===== src/rtl/pc_pkg.sv =====
// -----------------------------------------------------------------------------
// pc_pkg: shared constants and types for the fetch PC generator.
//   DEFAULT_XLEN : default PC width
//   INSN_BYTES   : bytes per instruction slot
//   pc_src_e     : next-PC source selection
// -----------------------------------------------------------------------------
package pc_pkg;

    localparam int unsigned DEFAULT_XLEN = 32;
    localparam int unsigned INSN_BYTES   = 4;

    typedef enum logic [2:0] {
        SRC_RESET,
        SRC_TRAP,
        SRC_RESTORE,
        SRC_ALU,
        SRC_HOLD,
        SRC_PRED,
        SRC_SEQ
    } pc_src_e;

endpackage


===== src/rtl/pc_ckpt_fifo.sv =====
// -----------------------------------------------------------------------------
// pc_ckpt_fifo: circular FIFO of fall-through addresses for predicted
// control transfers. Head entry is presented combinationally.
// Ports:
//   i_clk, i_rst     clock, synchronous active-high reset
//   i_push, i_data   enqueue i_data at tail
//   i_pop            dequeue head
//   i_flush          empty the FIFO (wins over push/pop)
//   o_head           head entry
//   o_count          occupied entries
//   o_full, o_empty  status flags
// -----------------------------------------------------------------------------
module pc_ckpt_fifo #(
    parameter int unsigned XLEN  = 32,
    parameter int unsigned DEPTH = 4
) (
    input  logic                       i_clk,
    input  logic                       i_rst,
    input  logic                       i_push,
    input  logic [XLEN-1:0]            i_data,
    input  logic                       i_pop,
    input  logic                       i_flush,
    output logic [XLEN-1:0]            o_head,
    output logic [$clog2(DEPTH):0]     o_count,
    output logic                       o_full,
    output logic                       o_empty
);

    localparam int unsigned AW = $clog2(DEPTH);
    localparam int unsigned CW = AW + 1;

    logic [XLEN-1:0] r_mem [DEPTH];
    logic [AW-1:0]   r_head;
    logic [AW-1:0]   r_tail;
    logic [CW-1:0]   r_count;

    // Entry storage; no reset needed since count gates validity
    always_ff @(posedge i_clk) begin
        if (i_push && !i_flush && !i_rst) begin
            r_mem[r_tail] <= i_data;
        end
    end

    // Pointers wrap naturally because DEPTH is a power of two
    always_ff @(posedge i_clk) begin
        if (i_rst || i_flush) begin
            r_head  <= '0;
            r_tail  <= '0;
            r_count <= '0;
        end else begin
            if (i_push) begin
                r_tail <= r_tail + AW'(1);
            end
            if (i_pop) begin
                r_head <= r_head + AW'(1);
            end
            case ({i_push, i_pop})
                2'b10:   r_count <= r_count + CW'(1);
                2'b01:   r_count <= r_count - CW'(1);
                default: r_count <= r_count;
            endcase
        end
    end

    assign o_head  = r_mem[r_head];
    assign o_count = r_count;
    assign o_full  = (r_count == CW'(DEPTH));
    assign o_empty = (r_count == '0);

endmodule


===== src/rtl/pc_gen.sv =====
// -----------------------------------------------------------------------------
// pc_gen: fetch program-counter generator with a checkpoint FIFO of
// fall-through addresses for early-predicted jumps/branches.
// Ports:
//   clk, rst                 clock, synchronous active-high reset
//   stall                    hold PC
//   trap_valid/trap_target   CSR/trap redirect
//   alu_redirect/alu_target  EX redirect for non-predicted taken transfer
//   pred_taken/pred_offset   decode early prediction
//   ckpt_commit              oldest prediction correct, pop
//   ckpt_mispredict          oldest prediction wrong, restore from head
//   pc                       fetch PC
//   ckpt_count/ckpt_full     FIFO occupancy
//   pred_dropped             pulse: prediction suppressed (FIFO full)
//   ckpt_underflow           pulse: commit/mispredict with FIFO empty
//   misalign_err             misaligned PC flag (PC_GEN_MISALIGN_CHECK_EN)
// Optional feature macro: PC_GEN_MISALIGN_CHECK_EN
// -----------------------------------------------------------------------------
module pc_gen
    import pc_pkg::*;
#(
    parameter int unsigned     XLEN         = DEFAULT_XLEN,
    parameter logic [XLEN-1:0] RESET_VECTOR = '0,
    parameter int unsigned     CKPT_DEPTH   = 4,
    parameter int unsigned     PRED_LAG     = 1
) (
    input  logic                          clk,
    input  logic                          rst,
    input  logic                          stall,
    input  logic                          trap_valid,
    input  logic [XLEN-1:0]               trap_target,
    input  logic                          alu_redirect,
    input  logic [XLEN-1:0]               alu_target,
    input  logic                          pred_taken,
    input  logic [XLEN-1:0]               pred_offset,
    input  logic                          ckpt_commit,
    input  logic                          ckpt_mispredict,
    output logic [XLEN-1:0]               pc,
    output logic [$clog2(CKPT_DEPTH):0]   ckpt_count,
    output logic                          ckpt_full,
    output logic                          pred_dropped,
    output logic                          ckpt_underflow,
    output logic                          misalign_err
);

    localparam logic [XLEN-1:0] STEP      = XLEN'(INSN_BYTES);
    localparam logic [XLEN-1:0] LAG_BYTES = XLEN'(INSN_BYTES * PRED_LAG);

    logic [XLEN-1:0] r_pc;
    logic            r_pred_dropped;
    logic            r_underflow;

    logic [XLEN-1:0] w_head;
    logic            w_empty;
    logic            w_full;
    logic            w_restore;
    logic            w_flush;
    logic            w_push;
    logic            w_pop;
    logic            w_drop;
    logic            w_underflow;
    logic [XLEN-1:0] w_base;
    pc_src_e         w_src;

    // Address of the instruction currently in decode
    assign w_base = r_pc - LAG_BYTES;

    assign w_restore   = ckpt_mispredict & ~w_empty;
    assign w_flush     = trap_valid | w_restore | alu_redirect;
    assign w_push      = (w_src == SRC_PRED);
    assign w_pop       = ckpt_commit & ~w_empty & ~w_flush;
    assign w_drop      = pred_taken & w_full & ~stall & ~w_flush;
    assign w_underflow = (ckpt_commit | ckpt_mispredict) & w_empty;

    // Next-PC source priority
    always_comb begin
        w_src = SRC_SEQ;
        if (rst)                       w_src = SRC_RESET;
        else if (trap_valid)           w_src = SRC_TRAP;
        else if (w_restore)            w_src = SRC_RESTORE;
        else if (alu_redirect)         w_src = SRC_ALU;
        else if (stall)                w_src = SRC_HOLD;
        else if (pred_taken && !w_full) w_src = SRC_PRED;
        else                           w_src = SRC_SEQ;
    end

    always_ff @(posedge clk) begin
        case (w_src)
            SRC_RESET:   r_pc <= RESET_VECTOR;
            SRC_TRAP:    r_pc <= trap_target;
            SRC_RESTORE: r_pc <= w_head;
            SRC_ALU:     r_pc <= alu_target;
            SRC_HOLD:    r_pc <= r_pc;
            SRC_PRED:    r_pc <= w_base + pred_offset;
            default:     r_pc <= r_pc + STEP;
        endcase
    end

    always_ff @(posedge clk) begin
        if (rst) begin
            r_pred_dropped <= 1'b0;
            r_underflow    <= 1'b0;
        end else begin
            r_pred_dropped <= w_drop;
            r_underflow    <= w_underflow;
        end
    end

    pc_ckpt_fifo #(
        .XLEN  (XLEN),
        .DEPTH (CKPT_DEPTH)
    ) u_fifo (
        .i_clk   (clk),
        .i_rst   (rst),
        .i_push  (w_push),
        .i_data  (w_base + STEP),
        .i_pop   (w_pop),
        .i_flush (w_flush),
        .o_head  (w_head),
        .o_count (ckpt_count),
        .o_full  (w_full),
        .o_empty (w_empty)
    );

`ifdef PC_GEN_MISALIGN_CHECK_EN
    logic r_misalign;

    // Flags the cycle after a misaligned value lands in pc
    always_ff @(posedge clk) begin
        if (rst) r_misalign <= 1'b0;
        else     r_misalign <= |r_pc[1:0];
    end

    assign misalign_err = r_misalign;
`else
    assign misalign_err = 1'b0;
`endif

    assign pc             = r_pc;
    assign ckpt_full      = w_full;
    assign pred_dropped   = r_pred_dropped;
    assign ckpt_underflow = r_underflow;

endmodule


===== config.mk =====
export PLATFORM = ihp-sg13g2
export DESIGN_NAME = pc_gen
export DESIGN_NICKNAME = d
export VERILOG_FILES = /design/src/rtl/pc_pkg.sv /design/src/rtl/pc_ckpt_fifo.sv /design/src/rtl/pc_gen.sv
export SDC_FILE = /design/constraint.sdc
export NUM_CORES = 1
export LEC_CHECK = 0
export BUFFER_PORTS_ARGS = -buffer_cell sg13g2_buf_2
export CORE_MARGIN = 20
export CORE_UTILIZATION = 45
export DETAILED_ROUTE_END_ITERATION = 6
export SETUP_SLACK_MARGIN = 0.02
export SYNTH_ARGS = -nofsm -noshare
export SYNTH_HDL_FRONTEND = slang
export SYNTH_HIERARCHICAL = 1
export SYNTH_SLANG_ARGS = --single-unit

===== constraint.sdc =====
create_clock -name clk -period 10.2 [get_ports clk]
set_clock_uncertainty 0.2 [all_clocks]
set_input_delay 2.04 -clock clk [delete_from_list [all_inputs] [get_ports clk]]
set_output_delay 2.04 -clock clk [all_outputs]
set_load 0.02 [all_outputs]

After elaboration in Yosys (flattened, before gate mapping)
Memories as Yosys holds them, arrays and structs flattened. A register that Yosys moved wholly into a read port is not among the register bits.
Index checks and enable logic that the tools add are counted.
{"block": "classes", "eq_ne": 8, "n_reduce_logical": 10, "n_bitwise": 13, "add_sub_neg": 8, "n_mux": 12}
{"cell": "32-bit one-hot mux with 6 select lines", "n": 1}
{"cell": "32-bit by 3-bit adder with 32-bit output (second input constant)", "n": 2}
{"cell": "32-bit adder", "n": 1}
{"cell": "32-bit by 3-bit subtractor with 32-bit output (second input constant)", "n": 1}
{"cell": "3-bit two-way mux", "n": 4}
{"cell": "3-bit == test (second input constant)", "n": 3}
{"cell": "2-bit two-way mux", "n": 4}
{"cell": "1-bit AND", "n": 7}
{"cell": "3-bit by 2-bit == test with 1-bit output (second input constant)", "n": 2}
{"cell": "3-bit logical NOT", "n": 2}
{"cell": "3-bit one-hot mux with 2 select lines", "n": 1}
{"cell": "2-bit by 1-bit adder with 2-bit output (second input constant)", "n": 2}
{"cell": "3-bit by 1-bit adder with 3-bit output (second input constant)", "n": 1}
{"cell": "3-bit by 1-bit == test with 1-bit output (second input constant)", "n": 1}
{"cell": "1-bit logical AND", "n": 3}
{"cell": "1-bit logical NOT", "n": 3}
{"cell": "1-bit NOT", "n": 3}
{"cell": "1-bit OR", "n": 3}
{"cell": "3-bit by 1-bit subtractor with 3-bit output (second input constant)", "n": 1}
{"cell": "2-bit by 1-bit == test with 1-bit output (second input constant)", "n": 1}
{"cell": "2-bit == test (second input constant)", "n": 1}
{"cell": "1-bit two-way mux", "n": 2}
{"cell": "2-bit nonzero test", "n": 1}
{"cell": "1-bit logical OR", "n": 1}
{"block": "totals", "mem_bits_rw": 128, "n_memories": 1, "output_inout_bits": 39, "input_bits": 104, "regBits": 41}
{"memory": "u_fifo.r_mem", "words": 4, "word_bits": 32, "rd": 1, "rd_ports_with_merged_regs": 1, "write_ports": 1, "line": "pc_ckpt_fifo.sv:32", "source": "logic [XLEN-1:0] r_mem [DEPTH];"}

Depth between registers and ports, before layout
Gate-level depths: netlist of the first run.
{"block": "depth", "depth_word": 14, "depth_mapped": 23, "depth_no_buf": 17}

Cells and area by module
The synthesis of the first run kept the hierarchy.
{"module": "pc_ckpt_fifo", "seq_area_each_um2": 6711.5, "cells_each": 361, "instances": 1, "area_per_inst_um2": 11111.3}
{"module": "pc_gen", "seq_area_each_um2": 1665.6, "cells_each": 1014, "instances": 1, "area_per_inst_um2": 11040.7}

Worst setup path before layout of the first run
Ideal clock, no wire load.
{"block": "synth_path", "path_kind": "input-to-reg", "startpoint": "in pred_offset[8]", "endpoint": "reg r_pc[31], in the netlist pc[31]", "t_arrival_ns": 4.439, "path_slack_ns": 5.435, "path_stages": 20, "t_required_ns": 9.874, "cell_sequence": "buf_1 -> or2_1 -> and4_1 -> nor4_1 -> o21ai_1 -> nor3_1 -> o21ai_1 -> a221oi_1 -> buf_4 -> a221oi_1 -> buf_4 -> o21ai_1 -> a21oi_2 -> o21ai_1 -> nand3_1 -> nor2_2 -> mux2_1 -> nor4_2 -> xnor2_1 -> o21ai_1"}
{"block": "synth_between", "elab_chain_len": 2}
{"item": "start, declared", "line": "pc_gen.sv:35", "source": "input logic [XLEN-1:0] pred_offset,"}
{"item": "32-bit adder", "line": "pc_gen.sv:94", "source": "SRC_PRED: r_pc <= w_base + pred_offset;"}
{"item": "32-bit one-hot mux with 6 select lines", "line": "pc_gen.sv:88", "source": "case (w_src)"}
{"item": "end signal, assigned", "line": "pc_gen.sv:90", "source": "SRC_TRAP: r_pc <= trap_target;"}
{"item": "end signal, assigned", "line": "pc_gen.sv:94"}
{"item": "end signal, assigned", "line": "pc_gen.sv:95", "source": "default: r_pc <= r_pc + STEP;"}
{"item": "end, declared", "line": "pc_gen.sv:49", "source": "logic [XLEN-1:0] r_pc;"}
Every way passes these cells.
A chain may end at the register's enable or synchronous reset.

Worst setup path after layout of the first run
{"block": "layout_path", "startpoint": "in pred_offset[1]", "endpoint": "reg r_pc[31], in the netlist pc[31]"}
Same word-level chain as after synthesis.

==> flow_summary.ini, run 1 <==
[run_status]
status = finished with violations
violations = max-fanout violations

[layout]
drive_gt1_share_pct = 11.8
syn2layout_area_growth_pct = 16.5
stdcell_area_um2 = 25800
nFillCells = 2693
layout_common_cells = dfrbpq_1, tiehi, buf_2
layout.nets = 1833
antenna_cells = 0

[routing]
ant_nets = 0
vias_per_cell = 6.35
wl_per_cell_um = 30.4
detail_route.first_pass.iterations = 5
wl_um = 52800
via_count = 11000
drc = 0
drt_iter0_drc = 651

[power_and_ir_drop]
p_per_area_nw_per_um2 = 74.2
ir_drop_v = 0.00232
p_leak_uw = 1.50

[cts]
clockBufferDepth = 3
clockRootBuffer = buf_8
cts_resized = 0
cts_tree = done
clkLatencyLatePin_ps = 380
cts_buffers = 49
cts_sinks = 171
clkSlewWorstSetupHoldPaths_ps = 30
cts_setup_buffers = 0
htreeDepth = 5
cts_hold_buffers = 0

[global_routing]
antenna_found_initial = 0
grt_util_all_layers_pct = 10.1
grt_max_degree = 17
grt_pass1_vias = 11300
grt_overflow = 0
grt_pass1_wl_um = 80400

[setup_path]
worstPathRequired_ps = 10240
crit_arrival_ps = 5280
timing.rr.start = pc[5]
crit_fanout = 7
worst_setup_path_start_kind = input port
crit_path_end_kind = flop
reg2regPathDepth = 18
r2r_end = pc[31]
crit_type = in -> reg
rrSetupSlack_ps = 6070

[timing]
fin_crit_sh_pct = 51.3
final.min_clock_period_ps = 5240
tightestPinTransition_ps = 690
slew_headroom_pct = 72.5
drv_fanout = 1
report.final.slew_viol_count = 0
rsz0062_at_grt = no
hold_violations = 0
finalSetupViolCount = 0
clock.fmax_mhz = 191
finalSetupTns_ps = 0

[logic_synthesis]
syn-instance-count = 1375
ys_seq_area_share_pct = 37.8
yosysUniqueCellTypes = 39
syn_area_um2 = 22200
synth_seq_cells = 171
yosys_warnings = 4
syn_avg_cell_area_um2 = 16.1

[floorplan]
boundaryPins = 143
die_h_um = 262
rows = 57
die_x_um = 262
nWellTaps = 0
start_util_pct = 46.5
die-area_um2 = 68600
core_area_um2 = 47700

[worst_hold_path]
holdCritStartpoint = u_fifo/r_mem[1][30]
hold_path_end = u_fifo/r_mem[1][30]
whs_path_depth = 1
hold_path.class = reg -> reg

[place]
placed_area_um2 = 24200
place_congestion = 0.517
dp_hpwl_um = 41600
io_buffers = 141

[flow_run]
drv_cap = 0
==> flip-flops by register name (all words and copies together), names as in the netlist, named ones only <==
register        count
ckpt_underflow      1
u_fifo/r_head       2
u_fifo/r_mem      128
u_fifo/r_tail       2
pc                 32
u_fifo/o_count      3
pred_dropped        1
==> worst max-delay path: stages <==
cell	delay (ps)
buf_2	70
a22oi_1	230
nor2_1	140
a221oi_1	200
nor4_1	100
nor3_1	220
o21ai_1	200
a221oi_1	480
a221oi_1	360
buf_1	180
nand2_1	50
a21oi_1	80
a21oi_1	170
nand3_1	190
nor2_2	100
mux2_1	180
nor4_2	100
xnor2_1	120
o21ai_1	60
==> worst max-delay path by stage <==
| stage | start | to | slack, ps | cells after the start |
|---|---|---|---|---|
| 6_report | pred_offset[1] | pc[31] | 4960 | 19 |
| 5_1_grt | pred_offset[0] | pc[31] | 4650 | 19 |
| 4_1_cts | pred_offset[0] | pc[31] | 5050 | 19 |
| 3_5_place_dp | pred_offset[0] | pc[31] | 4680 | 19 |
| 3_3_place_gp | pred_offset[1] | pc[31] | 4780 | 19 |
| 2_1_floorplan | pred_offset[8] | pc[31] | 5440 | 20 |
==> metrics by stage <==
| stage | total power [uW] | hold WS [ps] | worst slack (ps) | cells | utilization, % |
|---|---|---|---|---|---|
| floorplan | 1140 | 98.7 | 5440 | 1544 | - |
| global placement | 1210 | 108 | 4780 | 1678 | 50.9 |
| detailed placement | 1210 | 109 | 4680 | 1678 | 50.9 |
| CTS | 1920 | 118 | 5050 | 1738 | 54.1 |
| global route | 1980 | 126 | 4650 | 1738 | 54.1 |
| finish | 1920 | 115 | 4960 | 1738 | 54.1 |
==> synthesized netlist by cell type (all sizes together) <==
library cell | number | share of area, %
a21oi | 70 | 2.9
xnor2 | 69 | 4.5
tielo | 1 | 0.033
nand3b | 4 | 0.23
nor2 | 97 | 3.2
or4 | 6 | 0.39
tiehi | 2 | 0.066
xor2 | 12 | 0.79
nor3 | 39 | 1.7
a221oi | 50 | 3.3
a22oi | 47 | 2.3
or3 | 5 | 0.29
mux4 | 32 | 5.5
dfrbpq | 171 | 38
nor2b | 16 | 0.67
and2 | 48 | 2.0
nand2b | 23 | 0.94
and4 | 4 | 0.26
nand3 | 29 | 1.2
mux2 | 138 | 11
nand4 | 14 | 0.69
nand2 | 125 | 4.1
nor4 | 16 | 1.0
or2 | 11 | 0.45
and3 | 6 | 0.34
buf | 136 | 6.1
inv | 46 | 1.1
a21o | 19 | 1.1
o21ai | 139 | 5.7
==> cells by family after synthesis <==
family                    share of synthesized area (%)
AOI/OAI and AO/OA                                  15.3
DFF                                                37.8
xor gates and xnor gates                           5.31
buffers and inverters                              7.22
other                                            0.0983
and+or+nand+nor                                    17.5
muxes                                              16.8
==> cell type report <==
type | count | area [um^2] | share of cell area [%]
timing repair buffer | 270 | 2220 | 8.58
sequential | 171 | 8380 | 32.5
tie | 172 | 1250 | 4.84
clock buffer | 49 | 1500 | 5.83
multi-input combinational | 1019 | 12200 | 47.1
clock inverter | 11 | 59.9 | 0.232
inverter | 46 | 250 | 0.970
==> routing by layer <==
| metal | up-vias | wire length, um | GRT usage, % |
|---|---|---|---|
| Metal3 | 290 | 25100 | 17.2 |
| Metal4 | 4 | 1740 | 0.0315 |
| Metal5 | - | 33 | 0 |
| Metal1 | 5595 | - | - |
| Metal2 | 5151 | 25900 | 23.8 |
==> where the power goes <==
group	total (uW)	switching, uW	internal [uW]
Combinational	266	163	103
Clock	706	236	469
Sequential	944	14.0	930
Total	1920	413	1500
No activity file was read; power rests on OpenSTA's default activity.
==> run 2: changes to the inputs <==
- ABC_AREA: unset -> 1
- PLACE_DENSITY: unset -> 0.68
- clock period: 10.2 -> 4.55 ns (I/O delays scaled with it)
==> flow_summary.ini, run 2 <==
[run_status]
status = finished with violations
violations = max-fanout violations

[routing]
wl_metal3_um = 20600
wl_metal4_um = 1320
drt_iter0_drc = 586
wl_um = 43300
vias_per_cell = 5.66
ant_nets = 0
via_count = 10300
detail_route.first_pass.iterations = 4
drt-metal2-wl_um = 21400
drc = 0
wl_per_cell_um = 23.8

[layout]
layout_common_cells = nand2_1, dfrbpq_1, tiehi
layout.nets = 1912
multi_input_area_um2 = 9110
largest_reg_flops = 128
final_common_cell = nand2_1
layout.area.seq_um2 = 8380
largest-register = u_fifo/r_mem
syn2layout_area_growth_pct = 19.7
drive_gt1_share_pct = 14.1
antenna_cells = 0
nFillCells = 2467
fin_cells = 1817

[timing]
drv_fanout = 1
clock.fmax_mhz = 282
finalSetupViolCount = 0
slew_headroom_pct = 74.8
final.min_clock_period_ps = 3550
hold_violations = 0
rsz0062_at_grt = no
report.final.slew_viol_count = 0
fin_crit_sh_pct = 78.0
tightestPinTransition_ps = 631
finalSetupTns_ps = 0

[worst_hold_path]
hold_path_end = u_fifo/r_mem[2][14]
hold_path.class = reg -> reg
whs_path_depth = 2
holdCritStartpoint = u_fifo/r_mem[2][14]

[global_routing]
grt_pass1_wl_um = 67200
grt_util_all_layers_pct = 9.34
grt_pass1_vias = 10300
grt_max_degree = 17
antenna_found_initial = 0
grt_overflow = 0

[floorplan]
die_h_um = 248
core_area_um2 = 42300
start_util_pct = 45.8
rows = 54
die_x_um = 248
nWellTaps = 0
die-area_um2 = 61300
boundaryPins = 143

[flow_run]
drv_cap = 0

[setup_path]
critPathSlowestCell = dfrbpq_1
crit_fanout = 7
cp_top_family = simple AND/OR/NAND/NOR gates
crit_type = reg -> reg
crit_arrival_ps = 3590
crit_buf_inv = 8
reg2regPathDepth = 36
rrSetupSlack_ps = 1000
crit_path_end_kind = flop
timing.rr.start = pc[2]
max_stage_delay_ps = 280
worst_setup_path_start_kind = flop
cp_common_cell = nor2_2
worstPathRequired_ps = 4600
r2r_end = pc[31]

[logic_synthesis]
synth.area.mux_share_pct = 0
yosysMostFrequentCell = nand2_1
synth_top_area_share_pct = 43.2
ys_seq_area_share_pct = 43.2
yosys-top-cells-area = dfrbpq_1, nand2_1, o21ai_1, a21oi_1, inv_1
yosysUniqueCellTypes = 32
synth_seq_cells = 171
ys.flop_type = dfrbpq_1
synthXorXnorAreaFrac_pct = 3.22
synth_compound_area_share_pct = 18.7
yosys_warnings = 4
ys_top_cells_by_count = nand2_1, dfrbpq_1, o21ai_1
syn_avg_cell_area_um2 = 13.6
syn_area_um2 = 19400
synth_comb_area_leader = simple AND/OR/NAND/NOR gates
synth-simple-area-share_pct = 25.1
yosysTopAreaCell = dfrbpq_1
syn-instance-count = 1421

[place]
dp_hpwl_um = 34900
dp_cells = 1757
io_buffers = 141
place_congestion = 0.542

[cts]
cts_resized = 0
cts_hold_buffers = 0
cts_sinks = 171
clkSlewWorstSetupHoldPaths_ps = 30
clockBufferDepth = 3
clkLatencyLatePin_ps = 370
clockRootBuffer = buf_8
htreeDepth = 5
cts_setup_buffers = 0
cts_buffers = 49
cts_tree = done

[power_and_ir_drop]
p_leak_uw = 1.30
p_per_area_nw_per_um2 = 180
ir_drop_v = 0.00717
==> run 2: cell types whose count changed after synthesis, sizes merged, moves of 31 or more <==
cell | previous run | this run
a21oi | 70 | 112
inv | 46 | 158
nand2 | 125 | 389
buf | 136 | 74
and2 | 48 | 5
mux2 | 138 | 0
xnor2 | 69 | 38
mux4 | 32 | 0
==> run 2: layout make-up <==
| type | instances | share of cell area [%] |
|---|---|---|
| Clock buffer | 49 | 6.48 |
| Clock inverter | 11 | 0.258 |
| Inverter | 158 | 3.84 |
| Multi-Input combinational cell | 1015 | 39.3 |
| Sequential cell | 171 | 36.1 |
| Tie cell | 172 | 5.38 |
| Timing Repair Buffer | 241 | 8.68 |
==> run 2: worst reg2reg max path, delay by kind of cell, from the launching register on <==
kind / cells / stage delay (ps)
XOR/XNOR: 1 / 100
buffers and inverters: 8 / 450
flip-flops: 1 / 280
AO/OA/AOI/OAI: 2 / 240
AND/OR/NAND/NOR: 25 / 2140
==> run 2: metal layers <==
metal / track usage [%] / part of all wire (%)
Metal2: 21.9 / 49
Metal3: 15.9 / 48
Metal4: 0.121 / 3.1
Metal5: 0 / 0
==> run 2: power breakdown <==
part | total, uW | switching, uW | internal, uW
clock network | 1550 | 501 | 1050
registers | 2160 | 49.0 | 2110
logic | 463 | 295 | 168
total | 4180 | 845 | 3330
==> run 2: how the worst max path moves through the flow <==
stage | start | to | slack [ps] | cells after the start
floorplan | pred_offset[2] | pc[30] | 1240 | 33
detailed placement | pred_offset[0] | pc[30] | 710 | 35
finish | pc[2] | pc[31] | 1000 | 36
global route | pc[2] | pc[31] | 670 | 36
CTS | pc[2] | pc[31] | 1040 | 36
global placement | pred_offset[0] | pc[30] | 820 | 35
==> run 2: kinds of logic (layout without fill, tap and decap cells) <==
logic type	count (synthesis)	after routing
DFF	171	171
AOI/OAI and AO/OA	369	369
other	3	172
xor gates and xnor gates	43	43
and+or+nand+nor	603	603
buffers and inverters	232	459
==> run 2: metrics by stage <==
stage | setup WS (ps) | hold slack (ps) | power [uW] | instance area, um^2 | utilization [%]
floorplan | 1240 | 66.9 | 2480 | 20600 | -
global placement | 822 | 77.4 | 2620 | 21600 | 51.1
detailed placement | 706 | 82.0 | 2630 | 21600 | 51.1
CTS | 1040 | 90.3 | 4180 | 23200 | 54.8
global route | 670 | 97.7 | 4320 | 23200 | 54.8
finish | 1000 | 87.5 | 4180 | 23200 | 54.8
